### config.mk
export PLATFORM = ihp-sg13g2
export DESIGN_NAME = snax_csr_responder_flat
export DESIGN_NICKNAME = d
export VERILOG_FILES = /design/src/rtl/snax_csr_pkg.sv /design/src/rtl/snax_csr_responder_if.sv /design/src/rtl/snax_csr_rsp_reg.sv /design/src/rtl/snax_csr_responder.sv /design/src/flat_wrapper.sv
export SDC_FILE = /design/constraint.sdc
export NUM_CORES = 1
export LEC_CHECK = 0
export BUFFER_PORTS_ARGS = -buffer_cell sg13g2_buf_1
export CAP_MARGIN = 20
export CORE_AREA = 25 25 279 282
export CTS_CLUSTER_DIAMETER = 80
export CTS_CLUSTER_SIZE = 8
export DETAILED_ROUTE_END_ITERATION = 12
export DIE_AREA = 0 0 304 307
export PLACE_DENSITY_LB_ADDON = 0.05
export SLEW_MARGIN = 20
export SYNTH_ARGS = -nofsm -noshare
export SYNTH_HDL_FRONTEND = slang
export SYNTH_SLANG_ARGS = --single-unit
### constraint.sdc
create_clock -name clk_i -period 2.1 [get_ports clk_i]
set_clock_uncertainty 0.15 [all_clocks]
set_input_delay 0.105 -clock clk_i [delete_from_list [all_inputs] [get_ports clk_i]]
set_output_delay 0.105 -clock clk_i [all_outputs]
set_load 0.02 [all_outputs]
### src/rtl/snax_csr_pkg.sv
// Shared constants and address-decode helpers for the SNAX CSR responder.
package snax_csr_pkg;

  localparam int unsigned CsrDataWidth = 32;
  localparam int unsigned CsrAddrWidth = 32;

  // True when addr falls strictly below bound (0-based CSR index).
  function automatic logic addr_below(input logic [CsrAddrWidth-1:0] addr,
                                      input int unsigned bound);
    return addr < CsrAddrWidth'(bound);
  endfunction

endpackage

### src/rtl/snax_csr_responder_if.sv
// CSR request/response bus between the host-side master and the responder.
interface snax_csr_responder_if;
  import snax_csr_pkg::*;

  logic [CsrDataWidth-1:0] csr_req_data_i;
  logic [CsrAddrWidth-1:0] csr_req_addr_i;
  logic                    csr_req_write_i;
  logic                    csr_req_valid_i;
  logic                    csr_req_ready_o;
  logic [CsrDataWidth-1:0] csr_rsp_data_o;
  logic                    csr_rsp_valid_o;
  logic                    csr_rsp_ready_i;

  modport slave (
    input  csr_req_data_i, csr_req_addr_i, csr_req_write_i, csr_req_valid_i,
    input  csr_rsp_ready_i,
    output csr_req_ready_o, csr_rsp_data_o, csr_rsp_valid_o
  );

  modport master (
    output csr_req_data_i, csr_req_addr_i, csr_req_write_i, csr_req_valid_i,
    output csr_rsp_ready_i,
    input  csr_req_ready_o, csr_rsp_data_o, csr_rsp_valid_o
  );
endinterface

### src/rtl/snax_csr_rsp_reg.sv
// One-entry valid/ready register holding the read response; it can accept a
// new entry in the same cycle the current one drains, so there is no bubble.
module snax_csr_rsp_reg
  import snax_csr_pkg::*;
(
  input  logic                    clk_i,
  input  logic                    rst_ni,
  input  logic                    in_valid_i,
  output logic                    in_ready_o,
  input  logic [CsrDataWidth-1:0] in_data_i,
  output logic                    out_valid_o,
  input  logic                    out_ready_i,
  output logic [CsrDataWidth-1:0] out_data_o
);

  logic                    valid_q;
  logic [CsrDataWidth-1:0] data_q;

  assign in_ready_o  = !valid_q || out_ready_i;
  assign out_valid_o = valid_q;
  assign out_data_o  = data_q;

  // Load on accept, clear on drain, otherwise hold valid and data stable.
  always_ff @(posedge clk_i or negedge rst_ni) begin
    if (!rst_ni) begin
      valid_q <= 1'b0;
      data_q  <= '0;
    end else if (in_valid_i && in_ready_o) begin
      valid_q <= 1'b1;
      data_q  <= in_data_i;
    end else if (out_ready_i) begin
      valid_q <= 1'b0;
    end
  end

endmodule

### src/rtl/snax_csr_responder.sv
// CSR responder: config/control RW register file, RO status window, start
// pulse generation and a registered read response.
module snax_csr_responder
  import snax_csr_pkg::*;
#(
  parameter int unsigned NumRwCsr = 8,
  parameter int unsigned NumRoCsr = 2
) (
  input  logic                                   clk_i,
  input  logic                                   rst_ni,
  snax_csr_responder_if.slave                    csr,
  output logic [NumRwCsr-1:0][CsrDataWidth-1:0]  csr_rw_o,
  input  logic [NumRoCsr-1:0][CsrDataWidth-1:0]  csr_ro_i,
  output logic                                   acc_start_o,
  input  logic                                   acc_busy_i
);

  localparam logic [CsrAddrWidth-1:0] CtrlAddr = CsrAddrWidth'(NumRwCsr - 1);

  logic [NumRwCsr-1:0][CsrDataWidth-1:0] csr_rw_q;
  logic                                  start_q;
  logic                                  addr_is_rw;
  logic                                  req_ready;
  logic                                  rsp_in_ready;
  logic                                  rd_hs;
  logic                                  wr_hs;
  logic [CsrDataWidth-1:0]               rd_data;
  logic                                  rsp_valid;
  logic [CsrDataWidth-1:0]               rsp_data;

  assign addr_is_rw = addr_below(csr.csr_req_addr_i, NumRwCsr);

  // Reads need a free response slot; RW writes stall while the accelerator runs.
  always_comb begin
    req_ready = 1'b0;
    if (rst_ni) begin
      if (csr.csr_req_write_i) req_ready = !(acc_busy_i && addr_is_rw);
      else                     req_ready = rsp_in_ready;
    end
  end

  assign rd_hs = csr.csr_req_valid_i && req_ready && !csr.csr_req_write_i;
  assign wr_hs = csr.csr_req_valid_i && req_ready &&  csr.csr_req_write_i;

  // Read mux over RW and RO windows; anything else reads as zero.
  always_comb begin
    rd_data = '0;
    for (int unsigned i = 0; i < NumRwCsr; i++) begin
      if (csr.csr_req_addr_i == CsrAddrWidth'(i)) rd_data = csr_rw_q[i];
    end
    for (int unsigned j = 0; j < NumRoCsr; j++) begin
      if (csr.csr_req_addr_i == CsrAddrWidth'(NumRwCsr + j)) rd_data = csr_ro_i[j];
    end
  end

  // Register file writes; control bit0 is a self-clearing start request.
  always_ff @(posedge clk_i or negedge rst_ni) begin
    if (!rst_ni) begin
      csr_rw_q <= '0;
      start_q  <= 1'b0;
    end else begin
      start_q <= 1'b0;
      if (wr_hs) begin
        for (int unsigned i = 0; i < NumRwCsr - 1; i++) begin
          if (csr.csr_req_addr_i == CsrAddrWidth'(i)) csr_rw_q[i] <= csr.csr_req_data_i;
        end
        if (csr.csr_req_addr_i == CtrlAddr) begin
          csr_rw_q[NumRwCsr-1] <= {csr.csr_req_data_i[CsrDataWidth-1:1], 1'b0};
          start_q              <= csr.csr_req_data_i[0];
        end
      end
    end
  end

  snax_csr_rsp_reg i_rsp_reg (
    .clk_i       (clk_i),
    .rst_ni      (rst_ni),
    .in_valid_i  (rd_hs),
    .in_ready_o  (rsp_in_ready),
    .in_data_i   (rd_data),
    .out_valid_o (rsp_valid),
    .out_ready_i (csr.csr_rsp_ready_i),
    .out_data_o  (rsp_data)
  );

  assign csr.csr_req_ready_o = req_ready;
  assign csr.csr_rsp_valid_o = rsp_valid;
  assign csr.csr_rsp_data_o  = rsp_data;
  assign csr_rw_o            = csr_rw_q;
  assign acc_start_o         = start_q;

endmodule

### src/flat_wrapper.sv
// flat-port wrapper written by rule: the top's interface ports become plain ports
module snax_csr_responder_flat import snax_csr_pkg::*;
#(
  parameter int unsigned NumRwCsr = 8,
  parameter int unsigned NumRoCsr = 2
)
  (clk_i, rst_ni, csr_rw_o, csr_ro_i, acc_start_o, acc_busy_i, csr_csr_req_data_i, csr_csr_req_addr_i, csr_csr_req_write_i, csr_csr_req_valid_i, csr_csr_rsp_ready_i, csr_csr_req_ready_o, csr_csr_rsp_data_o, csr_csr_rsp_valid_o);
  snax_csr_responder_if csr_i ();
  input  logic clk_i;
  input  logic rst_ni;
  output logic [NumRwCsr-1:0][CsrDataWidth-1:0] csr_rw_o;
  input  logic [NumRoCsr-1:0][CsrDataWidth-1:0] csr_ro_i;
  output logic acc_start_o;
  input  logic acc_busy_i;
  input wire logic [$bits(csr_i.csr_req_data_i)-1:0] csr_csr_req_data_i;
  input wire logic [$bits(csr_i.csr_req_addr_i)-1:0] csr_csr_req_addr_i;
  input wire logic [$bits(csr_i.csr_req_write_i)-1:0] csr_csr_req_write_i;
  input wire logic [$bits(csr_i.csr_req_valid_i)-1:0] csr_csr_req_valid_i;
  input wire logic [$bits(csr_i.csr_rsp_ready_i)-1:0] csr_csr_rsp_ready_i;
  output wire logic [$bits(csr_i.csr_req_ready_o)-1:0] csr_csr_req_ready_o;
  output wire logic [$bits(csr_i.csr_rsp_data_o)-1:0] csr_csr_rsp_data_o;
  output wire logic [$bits(csr_i.csr_rsp_valid_o)-1:0] csr_csr_rsp_valid_o;
  assign csr_i.csr_req_data_i = csr_csr_req_data_i;
  assign csr_i.csr_req_addr_i = csr_csr_req_addr_i;
  assign csr_i.csr_req_write_i = csr_csr_req_write_i;
  assign csr_i.csr_req_valid_i = csr_csr_req_valid_i;
  assign csr_i.csr_rsp_ready_i = csr_csr_rsp_ready_i;
  assign csr_csr_req_ready_o = csr_i.csr_req_ready_o;
  assign csr_csr_rsp_data_o = csr_i.csr_rsp_data_o;
  assign csr_csr_rsp_valid_o = csr_i.csr_rsp_valid_o;
  snax_csr_responder #(.NumRwCsr(NumRwCsr), .NumRoCsr(NumRoCsr)) u_core (.clk_i(clk_i), .rst_ni(rst_ni), .csr(csr_i), .csr_rw_o(csr_rw_o), .csr_ro_i(csr_ro_i), .acc_start_o(acc_start_o), .acc_busy_i(acc_busy_i));
endmodule
==> results of run 1 <==
[path summary, 6_finish.rpt]
kind	start	end	slack, ps	cells past startpoint
setup / recovery	csr_csr_req_addr_i[20]	u_core.i_rsp_reg.out_data_o[28]	110	13
max in group asynchronous	rst_ni	u_core.csr_rw_o[62]	810	5
min in group asynchronous	rst_ni	u_core.i_rsp_reg.out_data_o[2]	250	2
setup reg to reg	u_core.i_rsp_reg.out_valid_o	u_core.i_rsp_reg.out_data_o[0]	360	6
hold reg to reg	u_core.i_rsp_reg.out_data_o[26]	u_core.i_rsp_reg.out_data_o[26]	140	2
hold / removal	csr_csr_req_data_i[25]	u_core.csr_rw_o[249]	20	2
[power by group]
part | switching (W) | internal [W]
clock network | 0.00175 | 0.00308
registers | 0.0000175 | 0.00749
logic | 0.000326 | 0.000237
[timing repair]
item,in CTS,in global routing
setup buffers,0,4
endpoints found under the setup margin,0,7
endpoints found under the hold margin,274,0
hold buffers,73,0
gates resized for setup,0,3
[Yosys cell counts]
library cell       n  area [um^2]
sg13g2_a21o_1      4         50.8
sg13g2_a21oi_1    14          127
sg13g2_a221oi_1   18          261
sg13g2_a22oi_1    72          781
sg13g2_and2_1     17          154
sg13g2_and3_1      6         76.2
sg13g2_and4_1      5         72.6
sg13g2_buf_1      62          450
sg13g2_buf_16      6          272
sg13g2_buf_2      17          154
sg13g2_buf_4       7          102
sg13g2_buf_8      23          543
sg13g2_dfrbpq_1  289        14200
sg13g2_inv_1      20          109
sg13g2_inv_2       1         7.26
sg13g2_mux2_1    307         5570
sg13g2_mux4_1     20          762
sg13g2_nand2_1    34          247
sg13g2_nand2b_1    6         54.4
sg13g2_nand3_1    24          218
sg13g2_nand3b_1    6         76.2
sg13g2_nand4_1    15          163
sg13g2_nor2_1     10         72.6
sg13g2_nor2b_1    23          209
sg13g2_nor3_1     11         99.8
sg13g2_nor3_2      3         49.0
sg13g2_nor4_1     13          142
sg13g2_nor4_2     14          305
sg13g2_o21ai_1    18          163
sg13g2_or2_1       1         9.07
sg13g2_or3_1       1         12.7
sg13g2_or4_1       1         14.5
sg13g2_tielo       1         7.26
[per-stage QoR]
stage	setup TNS (ps)	instances	cell area, um^2
global placement	-11.3	1571	29000
floorplan	0	1069	25500
global route	0	1701	32300
detailed placement	-1.42	1571	29000
finish	0	1701	32300
CTS	0	1697	32200
[sequential cells by signal (all words and copies together), names as in the netlist]
name and cells:
u_core.i_rsp_reg.out_data_o 32, u_core.acc_start_o 1, u_core.i_rsp_reg.out_valid_o 1, u_core.csr_rw_o 255
[per-layer routing]
metal / track usage / wire length [um] / vias up
Metal1: - / - / 5437
Metal2: 0.263 / 41800 / 5340
Metal3: 0.195 / 40000 / 173
Metal4: 0.00230 / 1370 / 4
Metal5: 0 / 9 / -
[layout make-up]
cell class	instances	area share
tie cells	1	0.000225
repair buffers	694	0.193
clock buffers	49	0.0628
clock inverters	4	0.000843
flip-flops and latches	289	0.439
multi-input cells	643	0.301
inverters	21	0.00360
[critical path: cells and delay by family]
| family | cells | cell delay (ps) |
|---|---|---|
| AOI/OAI and AO/OA | 1 | 80 |
| buffers and inverters | 7 | 1180 |
| muxes | 1 | 100 |
| and+or+nand+nor | 4 | 570 |
[cell families (layout without fill, tap and decap cells)]
kind of cell	count (synthesis)	after routing	share of synthesized area
AO/OA/AOI/OAI	126	126	0.0543
buffers and inverters	136	768	0.0642
flip-flops	289	289	0.555
multiplexers	327	327	0.248
other	1	1	0.000285
AND/OR/NAND/NOR	190	190	0.0774
==> reports/qor.yml, run 1 <==
sta:
  fanout_violations: 0
  layout_min_cycle_time_ps: 1990
  setup_violations: 0
  hold-worst-slack_ps: 17.7
  drv_slew: 0
  fin_ws_ps: 111
  timing_hold_violations_final: 0
  grt_setup_unrepaired: "no"
  relSlewSlack: 0.801
  timing_worst_slew_pin_value_ps: 498
  max_clock_freq_mhz: 503
  layout_worst_path_cycle_share: 0.947
logic_synthesis:
  post_synth.cell_area_avg_um2: 23.8
  postSynthRegisterBits: 289
  synthesis.area_mm2: 0.0255
  synth.distinct_cells: 33
  syn_inst: 1069
  yosys_warns: 1
  seq_area_frac_synth: 0.555
  synth_nets: 1203
place:
  placement.io_buffers: 423
  place_hpwl_um: 66400
  gp_congestion: 0.594
  place_worst_setup_slack_ps: -1.42
global_route:
  grtUsageTotal: 0.113
  grt.overflow.total: 0
  grt_antenna_before_repair: 0
  via_count_of_the_first_global_routing_pass: 11909
  global_route_wire_length_before_repair_um: 114000
  grt_start_max_net_pins: 9
cells_and_area:
  utilization_after_layout: 0.503
  design.final.nets: 1830
  antenna-diode-count: 0
  seqCellArea_mm2: 0.0142
  syn2layout_area_growth_pct: 26.6
  mostFrequentLayoutCells: "sg13g2_buf_1, sg13g2_mux2_1, sg13g2_dfrbpq_1"
  fraction_of_final_layout_cells_sized_beyond_drive_strength_1: 0.0858
  multi_input_comb_area_mm2: 0.00970
  final_common_cell: "sg13g2_buf_1"
  layout.filler_cells: 3561
clocking:
  clock_tree.buffer_depth: 3
  number_of_cts_inserted_buffers: 46
  cts_root_buffer: "sg13g2_buf_8"
  maximum_level_of_the_cts_h_tree: 3
  cts_tree: "done"
  clkTransAtPathRegs_ps: 30
  cts_num_sinks: 289
  worst_skew_pair.late_latency_ps: 320
power:
  p_per_area_mw_per_mm2: 400
  power.static_leakage_nw: 2210
  worst_ir_drop_vdd_v: 0.00600
  total_power_w: 0.0129
floorplanning:
  core_region_area_mm2: 0.0642
  die_area_mm2: 0.0933
  die-height_um: 307
  row_count: 67
  floorplan.initialDensity: 0.397
  well_tap_count: 0
  fp.dieW_um: 304
  io_pins: 425
worst_setup_path:
  worstSetupEndpointType: "register"
  crit_path_max_fanout: 7
  critical_path_required_ps: 2140
  path_class: "input port to register"
  critical_path.startpoint_type: "input port"
  critical-path-slowest-cell: "sg13g2_dlygate4sd3_1"
  timing.critical_path.mode_cell: "sg13g2_buf_1"
  crit_arrival_ps: 2030
  cp_cell_instances: "buf_1, nor4_1, nand4_1, buf_2, buf_1, buf_1, nor4_2, buf_2, buf_1, a22oi_1, nand4_1, dlygate4sd3_1, mux2_1"
  critical_path.max_stage_delay_ps: 370
drt:
  drt.antenna.violating_nets: 0
  drt_first_pass_iters: 4
  wire_per_inst_um: 48.9
  postRouteWirelength_um: 83200
  drtIter0Drc: 654
  detailroute.via_count: 10954
  route.detailed.vias_per_inst: 6.44
  post-route-drc-count: 0
min_path:
  min_path_type: "input port to register"
status:
  run_status: "finished, final reports clean"
job:
  maxCapViolCount: 0
(Power assumes the default switching activity.)
==> run 2: changes to the inputs <==
Settings changed: CORE_AREA 25 25 279 282 to 18 18 272 275, CTS_BUF_LIST from default to sg13g2_buf_2 sg13g2_buf_4 sg13g2_buf_8, DIE_AREA 0 0 304 307 to 0 0 290 293.
Clock period 2.1 ns to 2.4 ns, I/O delays scaled along.
==> run 2 against run 1 <==
Against the previous run: power fell by 24%; clock-buffer cell count rose by 1; sequential cell count did not move; worst hold slack improved by 6.4 ps; critical path depth fell by 2; highest routed layer unchanged.
==> reports/qor.yml, run 2 (synthesis results as in run 1) <==
status:
  run_status: "finished, final reports clean"
worst_setup_path:
  critical_path_required_ps: 2420  # +280 ps
  critical_path.startpoint_type: "input port"
  crit_arrival_ps: 2260  # +230 ps
  crit_path_max_fanout: 7  # unchanged
  path_class: "input port to register"
  worstSetupEndpointType: "register"
cells_and_area:
  final_common_cell: "sg13g2_buf_1"
  largest_register_ffs: 255  # unchanged
  syn2layout_area_growth_pct: 20.1
  layout.filler_cells: 3690  # +3.6%
  final_cell_count_no_fill: 1664  # -2.2%
  mostFrequentLayoutCells: "sg13g2_buf_1, sg13g2_mux2_1, sg13g2_dfrbpq_1"
  fraction_of_final_layout_cells_sized_beyond_drive_strength_1: 0.0649  # -0.0209
  finish.instance_area_mm2: 0.0306  # -5.2%
  design.final.nets: 1790  # -2.2%
  antenna-diode-count: 0  # unchanged
sta:
  timing_hold_violations_final: 0  # unchanged
  max_clock_freq_mhz: 448
  layout_min_cycle_time_ps: 2230
  layout_worst_path_cycle_share: 0.930
  drv_slew: 0  # unchanged
  fanout_violations: 0  # unchanged
  grt_setup_unrepaired: "no"
  timing_worst_slew_pin_value_ps: 583  # +84.6 ps
  setup_violations: 0  # unchanged
  relSlewSlack: 0.768  # -0.0337
drt:
  wire_per_inst_um: 47.6  # -2.7%
  drtIter0Drc: 583  # -11%
  post-route-drc-count: 0  # unchanged
  postRouteWirelength_um: 79100  # -4.9%
  route.detailed.vias_per_inst: 6.44  # about the same
  detailroute.via_count: 10713  # -2.2%
  drt_first_pass_iters: 4  # unchanged
  drt.antenna.violating_nets: 0  # unchanged
floorplanning:
  fp.dieW_um: 290  # -4.6%
  row_count: 67  # unchanged
  well_tap_count: 0  # unchanged
  io_pins: 425  # unchanged
  die_area_mm2: 0.0850  # -9.0%
  die-height_um: 293  # -4.6%
  floorplan.initialDensity: 0.397  # unchanged
  core_region_area_mm2: 0.0642  # unchanged
global_route:
  global_route_wire_length_before_repair_um: 110000  # -3.7%
  grt_start_max_net_pins: 9  # unchanged
  via_count_of_the_first_global_routing_pass: 11852  # -0.48%
  grt_antenna_before_repair: 0  # unchanged
  grtUsageTotal: 0.120  # +0.00653
  grt.overflow.total: 0  # unchanged
place:
  place_area_mm2: 0.0285  # -1.6%
  place_hpwl_um: 63100  # -5.1%
  numPlacedInstances: 1554  # -1.1%
  gp_congestion: 0.573  # -3.6%
  placement.io_buffers: 423  # unchanged
clocking:
  worst_skew_pair.late_latency_ps: 300  # -20 ps
  clkTransAtPathRegs_ps: 30  # about the same
  cts_num_sinks: 289  # unchanged
  clock_tree.buffer_depth: 3  # unchanged
  cts_root_buffer: "sg13g2_buf_8"
  number_of_cts_inserted_buffers: 47  # +2.2%
  cts_tree: "done"
  post_cts.resized_instances: 0  # unchanged
  maximum_level_of_the_cts_h_tree: 3  # unchanged
power:
  power.static_leakage_nw: 2260  # +2.3%
  p_per_area_mw_per_mm2: 322  # -19%
  worst_ir_drop_vdd_v: 0.00439  # -27%
min_path:
  min_path_type: "input port to register"
job:
  maxCapViolCount: 0  # unchanged
[run 2: cell count changes in the layout (fill, tap and decap cells not counted), moves of 3 or more]
cell	change
sg13g2_buf_16	-40
sg13g2_inv_1	+3
sg13g2_buf_1	+17
sg13g2_buf_4	-11
sg13g2_buf_8	+26
sg13g2_buf_2	-12
sg13g2_dlygate4sd3_1	-20
[run 2: critical path: stages]
cell                  delay (ps)
sg13g2_buf_1                  50
sg13g2_nor4_1                200
sg13g2_nand4_1               180
sg13g2_buf_1                 200
sg13g2_nor4_1                340
sg13g2_buf_1                 290
sg13g2_buf_1                 240
sg13g2_a22oi_1               120
sg13g2_nand3_1                60
sg13g2_dlygate4sd3_1         370
sg13g2_mux2_1                 90
[run 2: per-layer routing]
metal / GRT usage / routed length (um)
Metal4: 0.00200 / 1410
Metal3: 0.209 / 38800
Metal5: 0 / 70
Metal2: 0.275 / 38900
[run 2: worst paths after layout]
| check | startpoint | endpoint | slack (ps) | cells after the start |
|---|---|---|---|---|
| min in group asynchronous | rst_ni | u_core.csr_rw_o[3] | 230 | 2 |
| max reg2reg | u_core.i_rsp_reg.out_valid_o | u_core.i_rsp_reg.out_data_o[6] | 570 | 7 |
| min | csr_ro_i[28] | u_core.i_rsp_reg.out_data_o[28] | 20 | 4 |
| min reg2reg | u_core.i_rsp_reg.out_data_o[10] | u_core.i_rsp_reg.out_data_o[10] | 130 | 2 |
| max | csr_csr_req_addr_i[20] | u_core.i_rsp_reg.out_data_o[4] | 170 | 11 |
| max in group asynchronous | rst_ni | u_core.csr_rw_o[25] | 820 | 6 |
[run 2: layout make-up]
type / instances / area, um^2 / area share
Sequential cell: 289 / 14200 / 0.462
Multi-Input combinational cell: 643 / 9690 / 0.317
Timing Repair Buffer: 653 / 5420 / 0.177
Clock buffer: 50 / 1180 / 0.0385
Inverter: 21 / 116 / 0.00379
Clock inverter: 7 / 47.2 / 0.00154
Tie cell: 1 / 7.26 / 0.000237
[run 2: stage by stage]
step	TNS [ps]	hold WS (ps)	power (W)	setup slack (ps)	utilization
after floorplan	0	67.0	0.00681	813	-
after global placement	0	122	0.00704	1.98	0.444
after detailed placement	-117	127	0.00704	-30.4	0.444
after CTS	0	0.0995	0.00987	202	0.477
after global routing	0	14.1	0.0101	76.0	0.477
final	0	24.2	0.00987	168	0.477
[run 2: timing repair]
action / CTS / global route
hold buffers: 52 / 1
endpoints found under the setup margin: 0 / 0
endpoints found under the hold margin: 247 / 3
setup buffers: 0 / 0
[run 2: report_power, final]
group | switching, W | internal, W
Clock | 0.00130 | 0.00155
Combinational | 0.000278 | 0.000187
Sequential | 0.0000163 | 0.00654
==> run 3: changes to the inputs <==
Settings changed: CORE_AREA 18 18 272 275 to 18 18 289 292, DIE_AREA 0 0 290 293 to 0 0 307 310, PLACE_DENSITY_LB_ADDON 0.05 to 0.15, SETUP_SLACK_MARGIN from default to 0.02.
==> run 3 against run 2 <==
Against the previous run: sequential cell count stayed put; die area rose by 12%; core utilization shrank 5.9 points; power rose by 0.16%; largest power group unchanged; register-to-register slack improved by 70 ps; largest cell class unchanged.
==> reports/qor.yml, run 3 (synthesis results as in run 1) <==
status:
  run_status: "finished, final reports clean"
floorplanning:
  fp.dieW_um: 307  # +5.9%
  well_tap_count: 0  # unchanged
  core_region_area_mm2: 0.0737  # +15%
  io_pins: 425  # unchanged
  floorplan.initialDensity: 0.346  # -0.0512
  row_count: 72  # +7.5%
  die_area_mm2: 0.0952  # +12%
  die-height_um: 310  # +5.8%
sta:
  relSlewSlack: 0.793  # +0.0259
  drv_slew: 0  # unchanged
  setup_violations: 0  # unchanged
  timing_hold_violations_final: 0  # unchanged
  grt_setup_unrepaired: "no"
  fin_ws_ps: 116  # -51.6 ps
  hold-worst-slack_ps: 36.2  # +12.0 ps
  fanout_violations: 0  # unchanged
  max_clock_freq_mhz: 438  # -2.3%
  tns_ps: 0  # unchanged
  layout_min_cycle_time_ps: 2280  # +51.6 ps
  timing_worst_slew_pin_value_ps: 518  # -64.9 ps
  layout_worst_path_cycle_share: 0.952  # +0.0215
drt:
  drtIter0Drc: 676  # +16%
  drt.antenna.violating_nets: 0  # unchanged
  wire_per_inst_um: 48.3  # +1.6%
  detailroute.via_count: 10920  # +1.9%
  route.detailed.vias_per_inst: 6.51  # +1.1%
  drt_first_pass_iters: 4  # unchanged
  post-route-drc-count: 0  # unchanged
  postRouteWirelength_um: 81100  # +2.4%
global_route:
  grt_antenna_before_repair: 0  # unchanged
  global_route_wire_length_before_repair_um: 112000  # +2.0%
  grtUsageTotal: 0.108  # -0.0113
  grt_start_max_net_pins: 9  # unchanged
  via_count_of_the_first_global_routing_pass: 12050  # +1.7%
  grt.overflow.total: 0  # unchanged
min_path:
  min_path_type: "input port to register"
  source_of_the_worst_hold_timing_path: "csr_csr_req_data_i[0]"
  whs_endpoint: "u_core.csr_rw_o[128]"
  worstHoldPathCells: 2  # -2
place:
  placement.io_buffers: 423  # unchanged
  gp_congestion: 0.557  # -2.7%
  place_hpwl_um: 65000  # +3.0%
  place_area_mm2: 0.0285  # about the same
  place_worst_setup_slack_ps: 90.1  # +120 ps
job:
  maxCapViolCount: 0  # unchanged
cells_and_area:
  utilization_after_layout: 0.418  # -0.0587
  syn2layout_area_growth_pct: 20.9
  fraction_of_final_layout_cells_sized_beyond_drive_strength_1: 0.0733  # +0.00844
  antenna-diode-count: 0  # unchanged
  finish.instance_area_mm2: 0.0308  # +0.67%
  design.final.nets: 1805  # +0.84%
  final_common_cell: "sg13g2_buf_1"
  mostFrequentLayoutCells: "sg13g2_buf_1, sg13g2_mux2_1, sg13g2_dfrbpq_1"
  largest_register_ffs: 255  # unchanged
power:
  worst_ir_drop_vdd_v: 0.00553  # +26%
  netSwitchingFraction: 0.161  # -0.000459
  p_per_area_mw_per_mm2: 321  # -0.51%
  cellInternalPower_w: 0.00829  # +0.20%
  power.static_leakage_nw: 2850  # +26%
  power.switching_w: 0.00159  # -0.13%
  share_comb_of_total_power: 0.048  # about the same
  seqPwrFrac: 0.663  # about the same
  clkPwrFrac: 0.289  # about the same
clocking:
  cts_post_setup_buffers_inserted: 0  # unchanged
  number_of_cts_inserted_buffers: 48  # +2.1%
  cts_num_sinks: 289  # unchanged
  clock_tree.buffer_depth: 3  # unchanged
  cts_root_buffer: "sg13g2_buf_8"
  cts_tree: "done"
  worst_skew_pair.late_latency_ps: 300  # about the same
  maximum_level_of_the_cts_h_tree: 3  # unchanged
  clkTransAtPathRegs_ps: 30  # about the same
worst_setup_path:
  path_class: "input port to register"
  crit_arrival_ps: 2310  # +50 ps
  r2r-end: "u_core.i_rsp_reg.out_data_o[6]"
  regToRegStartpoint: "u_core.i_rsp_reg.out_valid_o"
  critical_path_required_ps: 2420  # about the same
  worstSetupEndpointType: "register"
  worst_reg_to_reg_path_cell_count: 7  # unchanged
  ff2ff_setup_slack_ps: 640  # +70 ps
  crit_path_max_fanout: 8  # +1
  critical_path.startpoint_type: "input port"
[run 3: changes by cell type in the layout (fill, tap and decap cells not counted), sizes merged]
cell,before,now
dlygate4sd3,53,65
buf,650,652
inv,28,27
[run 3: final cells by class]
cell class	count	area, um^2
tie cells	1	7.26
flip-flops and latches	289	14200
clock inverters	6	59.9
inverters	21	116
repair buffers	667	5610
fillers	4429	42900
clock buffers	50	1180
multi-input cells	643	9690
[run 3: per-stage QoR]
stage	total power (W)	std cells
after floorplan	0.00681	1069
after global placement	0.00704	1556
after detailed placement	0.00704	1556
after CTS	0.00991	1677
after global routing	0.0101	1677
final	0.00989	1677
[run 3: worst max-delay path, cell delays in order]
cell and delay [ps]:
sg13g2_buf_1 60, sg13g2_nor4_1 200, sg13g2_nand4_1 180, sg13g2_buf_1 180
sg13g2_buf_1 180, sg13g2_buf_1 180, sg13g2_nor4_2 230, sg13g2_buf_1 290
sg13g2_a21o_1 170, sg13g2_a221oi_1 40, sg13g2_dlygate4sd3_1 410, sg13g2_a22oi_1 60
[run 3: worst max-delay path by stage]
| stage | startpoint | slack, ps | end |
|---|---|---|---|
| 6_report | csr_csr_req_addr_i[20] | 120 | u_core.i_rsp_reg.out_data_o[6] |
| 5_1_grt | csr_csr_req_addr_i[20] | 30 | u_core.i_rsp_reg.out_data_o[6] |
| 4_1_cts | csr_csr_req_addr_i[20] | 120 | u_core.i_rsp_reg.out_data_o[31] |
| 3_5_place_dp | csr_csr_req_addr_i[20] | 90 | u_core.csr_rw_o[27] |
| 3_3_place_gp | csr_csr_req_addr_i[20] | 100 | u_core.csr_rw_o[54] |
| 2_1_floorplan | csr_csr_req_addr_i[20] | 810 | u_core.csr_rw_o[229] |
[run 3: timing repair]
item,4_1_cts,5_1_grt
endpoints found under the setup margin,0,7
endpoints found under the hold margin,269,0
hold buffers,65,0
resized for setup,0,5
[run 3: routing by layer]
layer,share of wire,track usage,up-vias,wire length [um]
Metal1,-,-,5385,-
Metal3,0.47,0.185,164,38400
Metal2,0.51,0.254,5367,41300
Metal4,0.016,0,4,1290
Metal5,0.00067,0,-,54
[run 3: power by group through the flow]
stage               Sequential (W)  Clock [W]  Combinational [W]
finish                     0.00655    0.00286           0.000476
global route               0.00655    0.00306           0.000517
CTS                        0.00655    0.00288           0.000483
detailed placement         0.00662          0           0.000421
global placement           0.00662          0           0.000421
floorplan                  0.00664          0           0.000169
